[config.mk]
export PLATFORM = asap7
export DESIGN_NAME = cbfp_denorm
export DESIGN_NICKNAME = d
export VERILOG_FILES = /design/src/rtl/cbfp_denorm.sv
export SDC_FILE = /design/constraint.sdc
export NUM_CORES = 1
export LEC_CHECK = 0
export ABC_AREA = 1
export BUFFER_PORTS_ARGS = -buffer_cell BUFx3_ASAP7_75t_R
export CORE_MARGIN = 1.5
export CORE_UTILIZATION = 45
export CORNER = WC
export CTS_CLUSTER_DIAMETER = 40
export CTS_CLUSTER_SIZE = 10
export DETAILED_ROUTE_END_ITERATION = 8
export MAX_ROUTING_LAYER = M5
export PLACE_DENSITY = 0.66
export SETUP_SLACK_MARGIN = 10.0
export SLEW_MARGIN = 20
export SYNTH_ARGS = -nofsm -noshare
export SYNTH_HDL_FRONTEND = slang
export SYNTH_SLANG_ARGS = --single-unit
[constraint.sdc]
# times in ps, capacitances in fF
create_clock -name clk -period 900 [get_ports clk]
set_input_delay 225 -clock clk [delete_from_list [all_inputs] [get_ports clk]]
set_output_delay 225 -clock clk [all_outputs]
set_load 0.5 [all_outputs]
[src/rtl/cbfp_denorm.sv]
// cbfp_denorm: final CBFP de-normalisation stage at the FFT output.
// Two-stage valid/ready pipeline. S1 captures the sample and the summed
// shift index. S2 applies (x <<< SHIFT_BIAS) >>> S and fits the result
// to BW_OUT bits. A frame counter drives out_last, and sat_flag is a
// sticky out-of-range indicator.
// Optional feature macro: CBFP_DENORM_SAT_EN.
//   Defined:   out-of-range results clamp to the BW_OUT signed limits.
//   Undefined: out-of-range results wrap (two's complement).
//              sat_flag still reports the wrap events.
module cbfp_denorm #(
  parameter int N          = 512,
  parameter int BW_IN      = 13,
  parameter int BW_OUT     = 16,
  parameter int BW_IDX     = 5,
  parameter int SHIFT_BIAS = 12
) (
  input  logic              clk,
  input  logic              rstn,
  input  logic              in_valid,
  output logic              in_ready,
  input  logic [BW_IN-1:0]  in_re,
  input  logic [BW_IN-1:0]  in_im,
  input  logic [BW_IDX-1:0] in_idx0,
  input  logic [BW_IDX-1:0] in_idx1,
  output logic              out_valid,
  input  logic              out_ready,
  output logic [BW_OUT-1:0] out_re,
  output logic [BW_OUT-1:0] out_im,
  output logic              out_last,
  output logic              sat_flag,
  input  logic              clr_sat
);

  localparam int BW_W   = BW_IN + SHIFT_BIAS;
  localparam int BW_S   = BW_IDX + 1;
  localparam int BW_CNT = $clog2(N);
  localparam logic [BW_S-1:0]   S_LIM    = BW_S'(BW_W);
  localparam logic [BW_CNT-1:0] CNT_LAST = BW_CNT'(N - 1);
  localparam logic [BW_CNT-1:0] CNT_ONE  = {{(BW_CNT-1){1'b0}}, 1'b1};

  // Pre-shift left by SHIFT_BIAS, then shift right arithmetically by s.
  // Shifts of the full width or more collapse to the sign (0 or -1).
  function automatic logic [BW_W-1:0] denorm_shift(input logic [BW_IN-1:0] x,
                                                   input logic [BW_S-1:0]  s);
    logic signed [BW_W-1:0] w;
    w = $signed({x, {SHIFT_BIAS{1'b0}}});
    if (s >= S_LIM) begin
      w = {BW_W{w[BW_W-1]}};
    end else begin
      w = w >>> s;
    end
    return w;
  endfunction

  // The value fits in BW_OUT only when every bit from BW_OUT-1 upward matches the sign.
  function automatic logic out_of_range(input logic [BW_W-1:0] w);
    logic [BW_W-BW_OUT:0] top;
    top = w[BW_W-1:BW_OUT-1];
    return !((&top) || !(|top));
  endfunction

  // Reduce the wide value to BW_OUT bits, either by clamping or by wrapping.
  function automatic logic [BW_OUT-1:0] fit_out(input logic [BW_W-1:0] w);
`ifdef CBFP_DENORM_SAT_EN
    if (out_of_range(w)) begin
      if (w[BW_W-1]) begin
        return {1'b1, {(BW_OUT-1){1'b0}}};
      end else begin
        return {1'b0, {(BW_OUT-1){1'b1}}};
      end
    end else begin
      return w[BW_OUT-1:0];
    end
`else
    return w[BW_OUT-1:0];
`endif
  endfunction

  logic              s1_valid_q, s1_valid_d;
  logic [BW_IN-1:0]  s1_re_q, s1_re_d, s1_im_q, s1_im_d;
  logic [BW_S-1:0]   s1_s_q, s1_s_d;
  logic              s2_valid_q, s2_valid_d;
  logic [BW_OUT-1:0] s2_re_q, s2_re_d, s2_im_q, s2_im_d;
  logic [BW_CNT-1:0] cnt_q, cnt_d;
  logic              sat_q, sat_d;
  logic              s1_ld, s2_ld, out_xfer, sat_set;
  logic [BW_W-1:0]   w_re, w_im;

  // Handshake decisions and next state for both stages, the counter and the sticky flag.
  always_comb begin
    out_xfer   = s2_valid_q && out_ready;
    s2_ld      = !s2_valid_q || out_ready;
    s1_ld      = !s1_valid_q || s2_ld;
    w_re       = denorm_shift(s1_re_q, s1_s_q);
    w_im       = denorm_shift(s1_im_q, s1_s_q);
    sat_set    = s2_ld && s1_valid_q && (out_of_range(w_re) || out_of_range(w_im));
    s1_valid_d = s1_valid_q;
    s1_re_d    = s1_re_q;
    s1_im_d    = s1_im_q;
    s1_s_d     = s1_s_q;
    s2_valid_d = s2_valid_q;
    s2_re_d    = s2_re_q;
    s2_im_d    = s2_im_q;
    cnt_d      = cnt_q;
    sat_d      = sat_q;

    if (s1_ld) begin
      s1_valid_d = in_valid;
      if (in_valid) begin
        s1_re_d = in_re;
        s1_im_d = in_im;
        s1_s_d  = {1'b0, in_idx0} + {1'b0, in_idx1};
      end else begin
        s1_s_d = s1_s_q;
      end
    end else begin
      s1_valid_d = s1_valid_q;
    end

    if (s2_ld) begin
      s2_valid_d = s1_valid_q;
      if (s1_valid_q) begin
        s2_re_d = fit_out(w_re);
        s2_im_d = fit_out(w_im);
      end else begin
        s2_re_d = s2_re_q;
      end
    end else begin
      s2_valid_d = s2_valid_q;
    end

    if (out_xfer) begin
      cnt_d = cnt_q + CNT_ONE;
    end else begin
      cnt_d = cnt_q;
    end

    // A new saturation event takes priority over a clear in the same cycle.
    if (sat_set) begin
      sat_d = 1'b1;
    end else if (clr_sat) begin
      sat_d = 1'b0;
    end else begin
      sat_d = sat_q;
    end
  end

  // State registers; reset empties the pipeline and restarts the frame count.
  always_ff @(posedge clk or negedge rstn) begin
    if (!rstn) begin
      s1_valid_q <= 1'b0;
      s1_re_q    <= {BW_IN{1'b0}};
      s1_im_q    <= {BW_IN{1'b0}};
      s1_s_q     <= {BW_S{1'b0}};
      s2_valid_q <= 1'b0;
      s2_re_q    <= {BW_OUT{1'b0}};
      s2_im_q    <= {BW_OUT{1'b0}};
      cnt_q      <= {BW_CNT{1'b0}};
      sat_q      <= 1'b0;
    end else begin
      s1_valid_q <= s1_valid_d;
      s1_re_q    <= s1_re_d;
      s1_im_q    <= s1_im_d;
      s1_s_q     <= s1_s_d;
      s2_valid_q <= s2_valid_d;
      s2_re_q    <= s2_re_d;
      s2_im_q    <= s2_im_d;
      cnt_q      <= cnt_d;
      sat_q      <= sat_d;
    end
  end

  assign in_ready  = s1_ld;
  assign out_valid = s2_valid_q;
  assign out_re    = s2_re_q;
  assign out_im    = s2_im_q;
  assign out_last  = s2_valid_q && (cnt_q == CNT_LAST);
  assign sat_flag  = sat_q;

endmodule

## After elaboration in Yosys (flattened, before gate mapping)

Cells that the tools add are included.
W data, S select, Z words.

| operators by class | value |
|---|---|
| $add $sub $neg | 2 |
| multiply operators | 0 |
| divide/modulo/power cells | 0 |
| $lt $le $gt $ge | 1 |
| eq/ne operators | 1 |
| shift-type cells | 2 |
| muxes and demuxes | 4 |
| bitwise gates (word level) | 0 |
| reductions and logical operators | 22 |

Operator list:

| kind | count |
|---|---|
| $mux W25 | 2 |
| $sshr A25 B6 Y25 | 2 |
| $reduce_and A10 Y1 | 2 |
| $reduce_or A10 Y1 | 2 |
| $add A9 B1 Y9 const B | 1 |
| $eq A9 B9 Y1 const B | 1 |
| $add A5 B5 Y6 | 1 |
| $ge A6 B5 Y1 const B | 1 |
| $logic_not A1 Y1 | 6 |
| $logic_or A1 B1 Y1 | 5 |
| $logic_and A1 B1 Y1 | 4 |
| $reduce_and A2 Y1 | 2 |
| $mux W1 | 2 |
| $reduce_bool A2 Y1 | 1 |

| storage, ports and cells | value |
|---|---|
| flip-flop bits (word level) | 76 |
| bits in latches | 0 |
| RAM bits | 0 |
| bits in read-only memories | 0 |
| input bits | 41 |
| output and inout bits | 36 |
| word-level logic and storage cells | 41 |
| memories kept | 0 |

## Longest topological paths before layout

Gate-level depths: netlist (run 1).

| depth | value |
|---|---|
| depth after elaboration | 9 |
| mapped depth | 15 |
| mapped depth without buffers | 13 |

## Worst setup path after synthesis (run 1)

OpenSTA, ideal clock, no wires.

| timing | value |
|---|---|
| path type | input-to-reg |
| from | in in_idx0[0] |
| to | reg s1_s_q[4] |
| setup time | 34.9 ps |
| arrival | 541.1 ps |
| data required time | 865.1 ps |
| setup slack | 324.0 ps |
| cell stages on the path | 10 |
| cells stage by stage | AND2x2 > FAx1 > INVx1 > FAx1 > INVx1 > FAx1 > INVx1 > FAx1 > NOR2x1 > AO21x1 |

| on the way | value |
|---|---|
| longest elaborated chain between the ends | 1 |

Ends and longest elaborated chain:

| element | RTL line | source |
|---|---|---|
| start: declaration | 23 | `input logic [BW_IDX-1:0] in_idx0,` |
| $add A5 B5 Y6 | 112 | `s1_s_d = {1'b0, in_idx0} + {1'b0, in_idx1};` |
| end signal: assignment | 154 | `s1_s_q <= {BW_S{1'b0}};` |
| end signal: assignment | 164 | `s1_s_q <= s1_s_d;` |
| end: declaration | 81 | `logic [BW_S-1:0] s1_s_q, s1_s_d;` |

Every way passes these cells.
A chain may end at the register's enable or synchronous reset.

## Worst setup path in the final report (run 1)

| timing | value |
|---|---|
| from | reg s1_s_q[0] |
| to | reg sat_q (netlist: sat_flag) |

| on the way | value |
|---|---|
| longest elaborated chain between the ends | 9 |
| elaborated cells between the ends (all ways) | 19 |
| classes of those cells | order compare: 1; shift: 2; mux: 3; reduce/logical: 13 |

Ends and longest elaborated chain:

| element | RTL line | source |
|---|---|---|
| $sshr A25 B6 Y25 or $ge A6 B5 Y1 (tied branches) | 50, 47 |  |
| $mux W25 | 47 | `if (s >= S_LIM) begin` |
| $reduce_or A10 Y1 | 59 | `return !((&top) \|\| !(\|top));` |
| $logic_not A1 Y1 | 59 |  |
| $logic_or A1 B1 Y1 | 59 |  |
| $logic_not A1 Y1 | 59 |  |
| $logic_or A1 B1 Y1 * | 96 | `sat_set = s2_ld && s1_valid_q && (out_of_range(w_re) \|\| out_of_range(w_im));` |
| $logic_and A1 B1 Y1 * | 96 |  |
| $mux W1 or $reduce_bool A2 Y1 (tied branches) | n/a |  |
| end signal: assignment | 169 | `sat_q <= sat_d;` |
| end: declaration | 85 | `logic sat_q, sat_d;` |

Mark *: on every way between the ends. The rest lies on a longest branch, timed or not.

==> flow_metrics.env, run 1 <==
export IMPL_use_m3=0.141
export IMPL_drive_above_1_share=0.202
export IMPL_clk_pin_slew_worst_paths_ps=37
export IMPL_fin_crit_ps=678
export IMPL_holdCritPathClass="reg2reg"
export IMPL_fin_crit_sh=0.754
export IMPL_cpMostUsedCell="NOR2x1"
export IMPL_yosysTopAreaCellShare=0.334
export IMPL_tightestPinTransition_ps=227
export IMPL_ys_seq_area_frac=0.334
export IMPL_ir_drop_mv=1.24
export IMPL_clock_latency_ps=94
export IMPL_dr_pass1_iters=4
export IMPL_gp_congestion=0.623
export IMPL_synth_area_um2=86.2
export IMPL_final_area_um2=98.6
export IMPL_whs_ps=84.1
export IMPL_critPathLaunchType="register"
export IMPL_start_util=0.462
export IMPL_cts_tree="built"
export IMPL_vias=6263
export IMPL_port_buffers=76
export IMPL_netlist_instances=698
export IMPL_fmax_ghz=1.47
export IMPL_cts_made_buffers=9
export IMPL_grt_first_pass_wirelength_um=2870
export IMPL_synth_compound_area_frac=0.315
export IMPL_finalHoldViolCount=0
export IMPL_cp_required_ps=966
export IMPL_gr_usage_m4=0.0142
export IMPL_power_density_nw_per_um2=3710
export IMPL_rsz0062_at_grt="no"
export IMPL_p_leak_nw=938
export IMPL_cts_hold_buf=0
export IMPL_criticalPathCategory="reg2reg"
export IMPL_via_per_inst=6.66
export IMPL_die_w_um=16.8
export IMPL_wl_um=1760
export IMPL_synth_comb_area_leader="compound AO/OA/AOI/OAI gates"
export IMPL_status="completed"
export IMPL_grt_usage=0.0998
export IMPL_power_w=0.000366
export IMPL_utilization=0.528
export IMPL_design_core_area_um2=187
export IMPL_drv_cap=0
export IMPL_nets=880
export IMPL_root_buffer="BUFx4"
export IMPL_num_antenna_cells=0
export IMPL_cts_setup_buffers=0
export IMPL_rows=50
export IMPL_wl_per_cell_um=1.88
export IMPL_slew_viol_final=0
export IMPL_path_cells="BUFx2, NOR2x1, INVx1, NAND3x1, AOI21x1, NOR2x1, NAND2x1, NOR2x1, NAND2x1, AOI21x1, NOR2x1, OAI21x1, NAND2x2"
export IMPL_synth_top_cell_by_area="DFFASRHQNx1"
export IMPL_cp_max_fo=21
export IMPL_area_growth_pct=14.4
export IMPL_hold_path_cell_count=1
export IMPL_synth_simple_gate_area_share=0.224
export IMPL_worst_path_stages=13
export IMPL_slew_limit_headroom=0.289
export IMPL_htreeDepth=3
export IMPL_ys_ff_latch=76
export IMPL_busiest_layer="M2"
export IMPL_drc=0
export IMPL_critical_path_slowest_cell="DFFASRHQNx1"
export IMPL_tns_ps=0
export IMPL_crit_path_max_incr_delay_ps=186
export IMPL_setup_violations=0
export IMPL_syn_avg_cell_area_um2=0.123
export IMPL_place_hpwl_um=1410
export IMPL_ctsResizeCount=0
export IMPL_cp_arrival_ps=744
export IMPL_skew_ps=6.67
export IMPL_drtIter0Drc=127
export IMPL_first_global_vias=5858
export IMPL_dieArea_um2=284
export IMPL_clockBufferDepth=2
export IMPL_grtUsagem2=0.198
export IMPL_synth_cell_types=38
export IMPL_die_h_um=16.8
export IMPL_crit_path_end_kind="register"
export IMPL_synth_area_leaders="DFFASRHQNx1, AO21x1, NOR2x1, OAI21x1, NAND2x1"
export IMPL_ant_nets=0
export IMPL_yosys_warnings=1
export IMPL_reg2regPathDepth=13
export IMPL_place_area_um2=95.9
export IMPL_critPathTopFamily="simple AND/OR/NAND/NOR gates"
export IMPL_clkSinkCount=76
export IMPL_synth_fa_ha_area_frac=0.00947
export IMPL_critical_path_n_buffers_inverters=2
export IMPL_synth_xor_area_frac=0.0130
export IMPL_grt_overflow=0
export IMPL_grt_max_degree=54
export IMPL_ios=77
==> flip-flops by register name, indices dropped and copies added (netlist names) <==
name and flops:
cnt_q 9, out_im 16, out_re 16, out_valid 1
s1_im_q 13, s1_re_q 13, s1_s_q 6, s1_valid_q 1
sat_flag 1
==> where the power goes <==
part           switching, W  leakage [nW]  internal (W)  total [W]
sequential        0.0000165           175     0.0000970   0.000114
combinational      0.000107           734     0.0000933   0.000201
clock             0.0000280          29.3     0.0000233  0.0000513
total              0.000151           938      0.000214   0.000366
==> metrics by stage <==
| step | setup WS (ps) | cells |
|---|---|---|
| after floorplan | 324 | 773 |
| after global placement | 224 | 917 |
| after detailed placement | 228 | 920 |
| after CTS | 220 | 936 |
| after global routing | 195 | 940 |
| final | 222 | 940 |
==> Yosys cell counts <==
library cell / n
OR3x1: 6
INVx2: 4
NOR3x1: 2
AO22x1: 6
AOI221x1: 1
OAI22x1: 2
TIEHIx1: 1
BUFx5: 1
OA211x2: 5
AND4x1: 1
BUFx12f: 4
NAND2x2: 2
AND3x1: 11
AOI21x1: 42
XOR2x2: 7
BUFx2: 23
NOR2x2: 3
BUFx3: 7
AO21x1: 118
AO21x2: 1
AND5x1: 1
AOI22x1: 4
INVx11: 1
BUFx6f: 5
INVx3: 1
INVx1: 96
DFFASRHQNx1: 76
NAND3x1: 7
NAND2x1: 57
FAx1: 4
AND2x2: 23
AO221x1: 11
OA21x2: 12
OAI21x1: 54
AO32x1: 2
OR2x2: 3
NOR2x1: 93
BUFx4f: 1
==> kinds of logic (layout without fill, tap and decap cells) <==
| group | Yosys count | after routing |
|---|---|---|
| flops | 76 | 76 |
| other cells | 1 | 76 |
| fa+ha+maj | 4 | 4 |
| xor+xnor | 7 | 7 |
| compound gates | 258 | 258 |
| buf+inv | 143 | 210 |
| simple gates | 209 | 209 |
==> final timing paths <==
path	slack (ps)	start	to
min in group asynchronous	146	rstn	out_im[4]
setup / recovery	222	s1_s_q[0]	sat_flag
setup reg to reg	222	s1_s_q[0]	sat_flag
hold / removal	84	cnt_q[5]	cnt_q[5]
max in group asynchronous	571	rstn	cnt_q[6]
hold reg to reg	84	cnt_q[5]	cnt_q[5]
==> layout make-up <==
cell class                 instances  area (um^2)
inverter                         102         4.69
timing repair buffer              92         8.76
tap                              100         2.92
clock buffer                      11         1.33
clock inverter                     5        0.394
sequential                        76         28.8
fill                            1038         88.0
multi-input combinational        478         48.3
tie                               76         3.32
==> cells in the final DEF (no fill, tap or decap), types with 5 or more instances in the layout <==
master	Yosys	routed
OA21x2	12	12
BUFx4	0	9
OAI21x1	54	54
AO22x1	6	6
AOI21x1	42	42
TIEHIx1	1	76
BUFx10	0	5
NAND3x1	7	7
OR3x1	6	6
AO221x1	11	11
BUFx3	7	78
AND2x2	23	23
NOR2x1	93	93
DFFASRHQNx1	76	76
XOR2x2	7	7
AO21x1	118	118
NAND2x1	57	57
BUFx2	23	7
INVx1	96	96
OA211x2	5	5
AND3x1	11	11
==> routing by layer <==
layer / up-vias / wire (um)
M7: - / 0
M6: 0 / 0
M5: 0 / 56
M4: 43 / 112
M3: 282 / 802
M2: 3461 / 792
M1: 2477 / -
No activity file was read; power rests on OpenSTA's default activity.
==> run 2: changes to the inputs <==
Settings changed: PLACE_DENSITY 0.66 to 0.68.
Clock period 900 ps to 590 ps, I/O delays scaled along.
==> run 2 against run 1 <==
Compared with the run above:
- sequential power rose by 47%
- setup slack worse by 170 ps
- die area is the same
- first-iteration DRC count increased by 44%
- combinational power increased by 53%
- wire length shrank 0.40%
- highest routed layer unchanged
==> flow_metrics.env, run 2 (same netlist as run 1, synthesis figures left out) <==
export IMPL_status="completed"
export IMPL_num_antenna_cells=0
export IMPL_slew_limit_headroom=0.445
export IMPL_dp_cells=927
export IMPL_setup_violations=0
export IMPL_drive_above_1_share=0.205
export IMPL_cp_required_ps=443
export IMPL_clk_pin_slew_worst_paths_ps=37
export IMPL_ir_drop_mv=1.70
export IMPL_skew_ps=6.52
export IMPL_fin_cells=943
export IMPL_first_global_vias=5796
export IMPL_drtIter0Drc=183
export IMPL_power_density_nw_per_um2=5690
export IMPL_pre_cts_ws_ps=37.1
export IMPL_dr_pass1_iters=4
export IMPL_gp_congestion=0.617
export IMPL_grtUsagem2=0.195
export IMPL_rsz0062_at_grt="no"
export IMPL_critPathLaunchType="register"
export IMPL_clockBufferDepth=2
export IMPL_criticalPathCategory="reg2out"
export IMPL_rows=50
export IMPL_gr_usage_m4=0.0199
export IMPL_cts_tree="built"
export IMPL_n_fill_cell=1001
export IMPL_cp_max_fo=4
export IMPL_fin_crit_ps=538
export IMPL_ant_nets=0
export IMPL_vias=6273
export IMPL_root_buffer="BUFx4"
export IMPL_rrSetupSlack_ps=57
export IMPL_slew_viol_final=0
export IMPL_fin_crit_sh=0.911
export IMPL_layout_commonest_cell="AO21x1"
export IMPL_nets=883
export IMPL_place_area_um2=96.6
export IMPL_finalHoldViolCount=0
export IMPL_clock_latency_ps=94
export IMPL_p_leak_nw=932
export IMPL_grt_max_degree=54
export IMPL_ctsResizeCount=0
export IMPL_htreeDepth=3
export IMPL_tns_ps=0
export IMPL_tightestPinTransition_ps=177
export IMPL_wl_um=1760
export IMPL_start_util=0.462
export IMPL_via_per_inst=6.65
export IMPL_die_w_um=16.8
export IMPL_dieArea_um2=284
export IMPL_drc=0
export IMPL_wl_per_cell_um=1.86
export IMPL_holdCritPathClass="in2async"
export IMPL_cts_setup_buffers=0
export IMPL_area_growth_pct=14.2
export IMPL_drv_cap=0
export IMPL_busiest_layer="M2"
export IMPL_cts_hold_buf=0
export IMPL_port_buffers=76
export IMPL_ios=77
export IMPL_startpoint="out_valid"
export IMPL_clkSinkCount=76
export IMPL_place_hpwl_um=1410
export IMPL_cp_arrival_ps=390
export IMPL_crit_path_end_kind="primary output"
export IMPL_r2r_end="sat_flag"
export IMPL_timing_rr_start="s1_s_q[0]"
export IMPL_grt_usage=0.0997
export IMPL_die_h_um=16.8
export IMPL_cts_made_buffers=9
export IMPL_mostFrequentLayoutCells="AO21x1, INVx1, NOR2x1"
export IMPL_grt_overflow=0
export IMPL_design_core_area_um2=187
export IMPL_fmax_ghz=1.86
export IMPL_final_area_um2=98.5
export IMPL_reg2regPathDepth=13
export IMPL_grt_first_pass_wirelength_um=2850
export IMPL_fin_ws_ps=52.3
export IMPL_use_m3=0.137
run 2: changes by cell type in the layout (fill, tap and decap cells not counted), sizes merged:
cell	change
INV	-3
BUF	+6
run 2: worst max-delay path by stage:
stage / cells after the start / slack, ps / end
global route: 4 / 37 / out_last
global placement: 11 / 46 / s1_s_q[4]
finish: 4 / 52 / out_last
detailed placement: 11 / 37 / s1_s_q[4]
CTS: 4 / 49 / out_last
floorplan: 10 / 91 / s1_s_q[4]
run 2: area by class of cell:
| cell class | count | area [um^2] | area share |
|---|---|---|---|
| repair buffers | 95 | 8.47 | 0.0860 |
| clock buffers | 14 | 1.75 | 0.0178 |
| well taps | 100 | 2.92 | 0.0296 |
| tie cells | 76 | 3.32 | 0.0338 |
| flip-flops and latches | 76 | 28.8 | 0.293 |
| inverters | 102 | 4.69 | 0.0477 |
| multi-input cells | 478 | 48.3 | 0.491 |
| clock inverters | 2 | 0.160 | 0.00163 |
run 2: metrics by stage:
step                total power, W  hold slack, ps  utilization
floorplan                 0.000422            79.7            -
global placement          0.000475            84.3        0.517
detailed placement        0.000479            85.5        0.517
CTS                       0.000563            67.3        0.528
global route              0.000586            60.6        0.528
finish                    0.000560            65.2        0.528
run 2: routing by layer:
layer  vias to the layer above  routed length [um]
M5                           0                  58
M2                        3434                 768
M4                          45                 131
M6                           0                   0
M1                        2483                   -
M7                           -                   0
M3                         311                 798
run 2: critical path: stages, from the launching register on:
cell and delay (ps):
DFFASRHQNx1 111, INVx1 47, AND3x1 47, AND5x1 63, BUFx3 28
run 2: report_power, final:
part	switching, W	internal, W	leakage (nW)
Combinational	0.000168	0.000139	724
Sequential	0.0000196	0.000148	175
Clock	0.0000407	0.0000439	33.4
Total	0.000228	0.000331	932
==> run 3: changes to the inputs <==
Settings changed: CORE_MARGIN 1.5 to unset.
==> run 3 against run 2 <==
Compared with the run above:
- die area shrank 12%
- hold slack gained 2.7 ps
- wire length shrank 3.2%
- setup slack lost 1.6 ps
- critical path depth grew 10
- clock-buffer cell count shrank 1
- sequential cell count is the same
- clock power shrank 5.7%
- non-clock buffer count shrank 2
- maximum frequency shrank 0.30%
- sequential power is essentially flat
- core utilization grew 0.10 points
- critical path type is now reg2reg
- critical endpoint is now sat_flag
- largest cell class unchanged
- largest power group unchanged
==> flow_metrics.env, run 3 (same netlist as run 1, synthesis figures left out) <==
export IMPL_critical_path_n_buffers_inverters=3
export IMPL_setup_violations=0
export IMPL_drtIter0Drc=143
export IMPL_num_antenna_cells=0
export IMPL_skew_ps=7.07
export IMPL_pre_cts_ws_ps=36.2
export IMPL_power_density_nw_per_um2=5650
export IMPL_drt_m2_wl_um=746
export IMPL_fin_crit_ps=539
export IMPL_finalHoldViolCount=0
export IMPL_place_area_um2=96.5
export IMPL_wl_m3_um=775
export IMPL_port_buffers=76
export IMPL_path_cells="BUFx6f, INVx11, NAND2x1, AOI21x1, NOR2x1, AOI21x1, INVx1, NAND2x1, NOR2x1, NAND2x1, AOI21x1, NOR2x1, OAI21x1, NAND2x2"
export IMPL_critPathLaunchType="register"
export IMPL_crit_path_end_kind="register"
export IMPL_layout_commonest_cell="AO21x1"
export IMPL_rows=50
export IMPL_vias=6214
export IMPL_grt_usage=0.110
export IMPL_ir_drop_mv=1.57
export IMPL_fin_ws_ps=50.7
export IMPL_drive_above_1_share=0.203
export IMPL_tns_ps=0
export IMPL_grt_overflow=0
export IMPL_cp_max_fo=26
export IMPL_cts_hold_buf=0
export IMPL_clk_pin_slew_worst_paths_ps=36
export IMPL_drc=0
export IMPL_power_frac_clock=0.144
export IMPL_holdCritPathClass="in2async"
export IMPL_critical_path_slowest_cell="DFFASRHQNx1"
export IMPL_fin_crit_sh=0.914
export IMPL_cts_setup_buffers=0
export IMPL_slew_viol_final=0
export IMPL_criticalPathCategory="reg2reg"
export IMPL_nets=881
export IMPL_ant_nets=0
export IMPL_clkSinkCount=76
export IMPL_p_sw_w=0.000228
export IMPL_dieArea_um2=251
export IMPL_ios=77
export IMPL_fmax_ghz=1.85
export IMPL_first_global_vias=5592
export IMPL_via_per_inst=6.60
export IMPL_p_comb_frac=0.554
export IMPL_power_frac_seq=0.302
export IMPL_switching_share=0.411
export IMPL_slew_limit_headroom=0.395
export IMPL_cts_made_buffers=9
export IMPL_cts_tree="built"
export IMPL_final_area_um2=98.3
export IMPL_crit_path_max_incr_delay_ps=109
export IMPL_status="completed"
export IMPL_ctsResizeCount=0
export IMPL_place_hpwl_um=1350
export IMPL_dr_wl_m4_um=125
export IMPL_wl_per_cell_um=1.81
export IMPL_drv_cap=0
export IMPL_dr_pass1_iters=4
export IMPL_p_leak_nw=929
export IMPL_wl_um=1700
export IMPL_tightestPinTransition_ps=194
export IMPL_clockBufferDepth=2
export IMPL_cp_required_ps=657
export IMPL_htreeDepth=3
export IMPL_die_h_um=15.8
export IMPL_cp_arrival_ps=606
export IMPL_rsz0062_at_grt="no"
export IMPL_clock_latency_ps=95
export IMPL_area_growth_pct=14.0
export IMPL_grt_first_pass_wirelength_um=2760
export IMPL_root_buffer="BUFx4"
export IMPL_critPathTopFamily="simple AND/OR/NAND/NOR gates"
export IMPL_mostFrequentLayoutCells="AO21x1, INVx1, NOR2x1"
export IMPL_die_w_um=15.8
export IMPL_grt_max_degree=54
export IMPL_gp_congestion=0.607
export IMPL_start_util=0.464
export IMPL_design_core_area_um2=186
export IMPL_p_int_w=0.000326
[run 3: cell types whose count changed in the layout (fill, tap and decap cells not counted)]
cell,change
BUFx5,+1
INVx4,-1
BUFx6f,+1
BUFx3,-1
BUFx10,-1
INVx3,+2
BUFx2,-3
[run 3: stage by stage]
| stage | power [W] | utilization | hold WS, ps | instances |
|---|---|---|---|---|
| 3_3_place_gp | 0.000474 | 0.519 | 84.4 | 925 |
| 5_1_grt | 0.000580 | 0.529 | 65.2 | 941 |
| 4_1_cts | 0.000558 | 0.529 | 69.9 | 941 |
| 3_5_place_dp | 0.000479 | 0.519 | 87.9 | 925 |
| 6_report | 0.000555 | 0.529 | 67.9 | 941 |
| 2_1_floorplan | 0.000422 | - | 79.7 | 773 |
[run 3: path summary, 6_finish.rpt]
kind                             from    endpoint  slack (ps)  cells past startpoint
max                         s1_s_q[0]    sat_flag          51                     14
min                              rstn   out_im[3]          68                      1
max reg2reg                 s1_s_q[0]    sat_flag          51                     14
min reg2reg                out_im[15]  out_im[15]          86                      1
max in group asynchronous        rstn   out_re[9]         382                      2
min in group clk             in_valid  s1_valid_q          74                      2
[run 3: metal layers]
metal / track usage / part of all wire / vias up
M3: 0.153 / 0.46 / 307
M5: 0.0254 / 0.031 / 0
M7: - / 0 / -
M6: - / 0 / 0
M2: 0.219 / 0.44 / 3383
M4: 0.0180 / 0.074 / 45
M1: - / - / 2479
[run 3: power groups by stage]
stage	Sequential [W]	Clock, W	Combinational [W]
floorplan	0.000167	0	0.000255
global route	0.000170	0.0000849	0.000325
CTS	0.000168	0.0000812	0.000308
global placement	0.000170	0	0.000304
finish	0.000168	0.0000798	0.000308
detailed placement	0.000171	0	0.000308
[run 3: area by class of cell]
type | instances | area [um^2]
clock buffer | 13 | 1.55
clock inverter | 3 | 0.219
fill | 1031 | 87.6
inverter | 102 | 4.69
multi-input combinational | 478 | 48.3
sequential | 76 | 28.8
tap | 100 | 2.92
tie | 76 | 3.32
timing repair buffer | 93 | 8.43
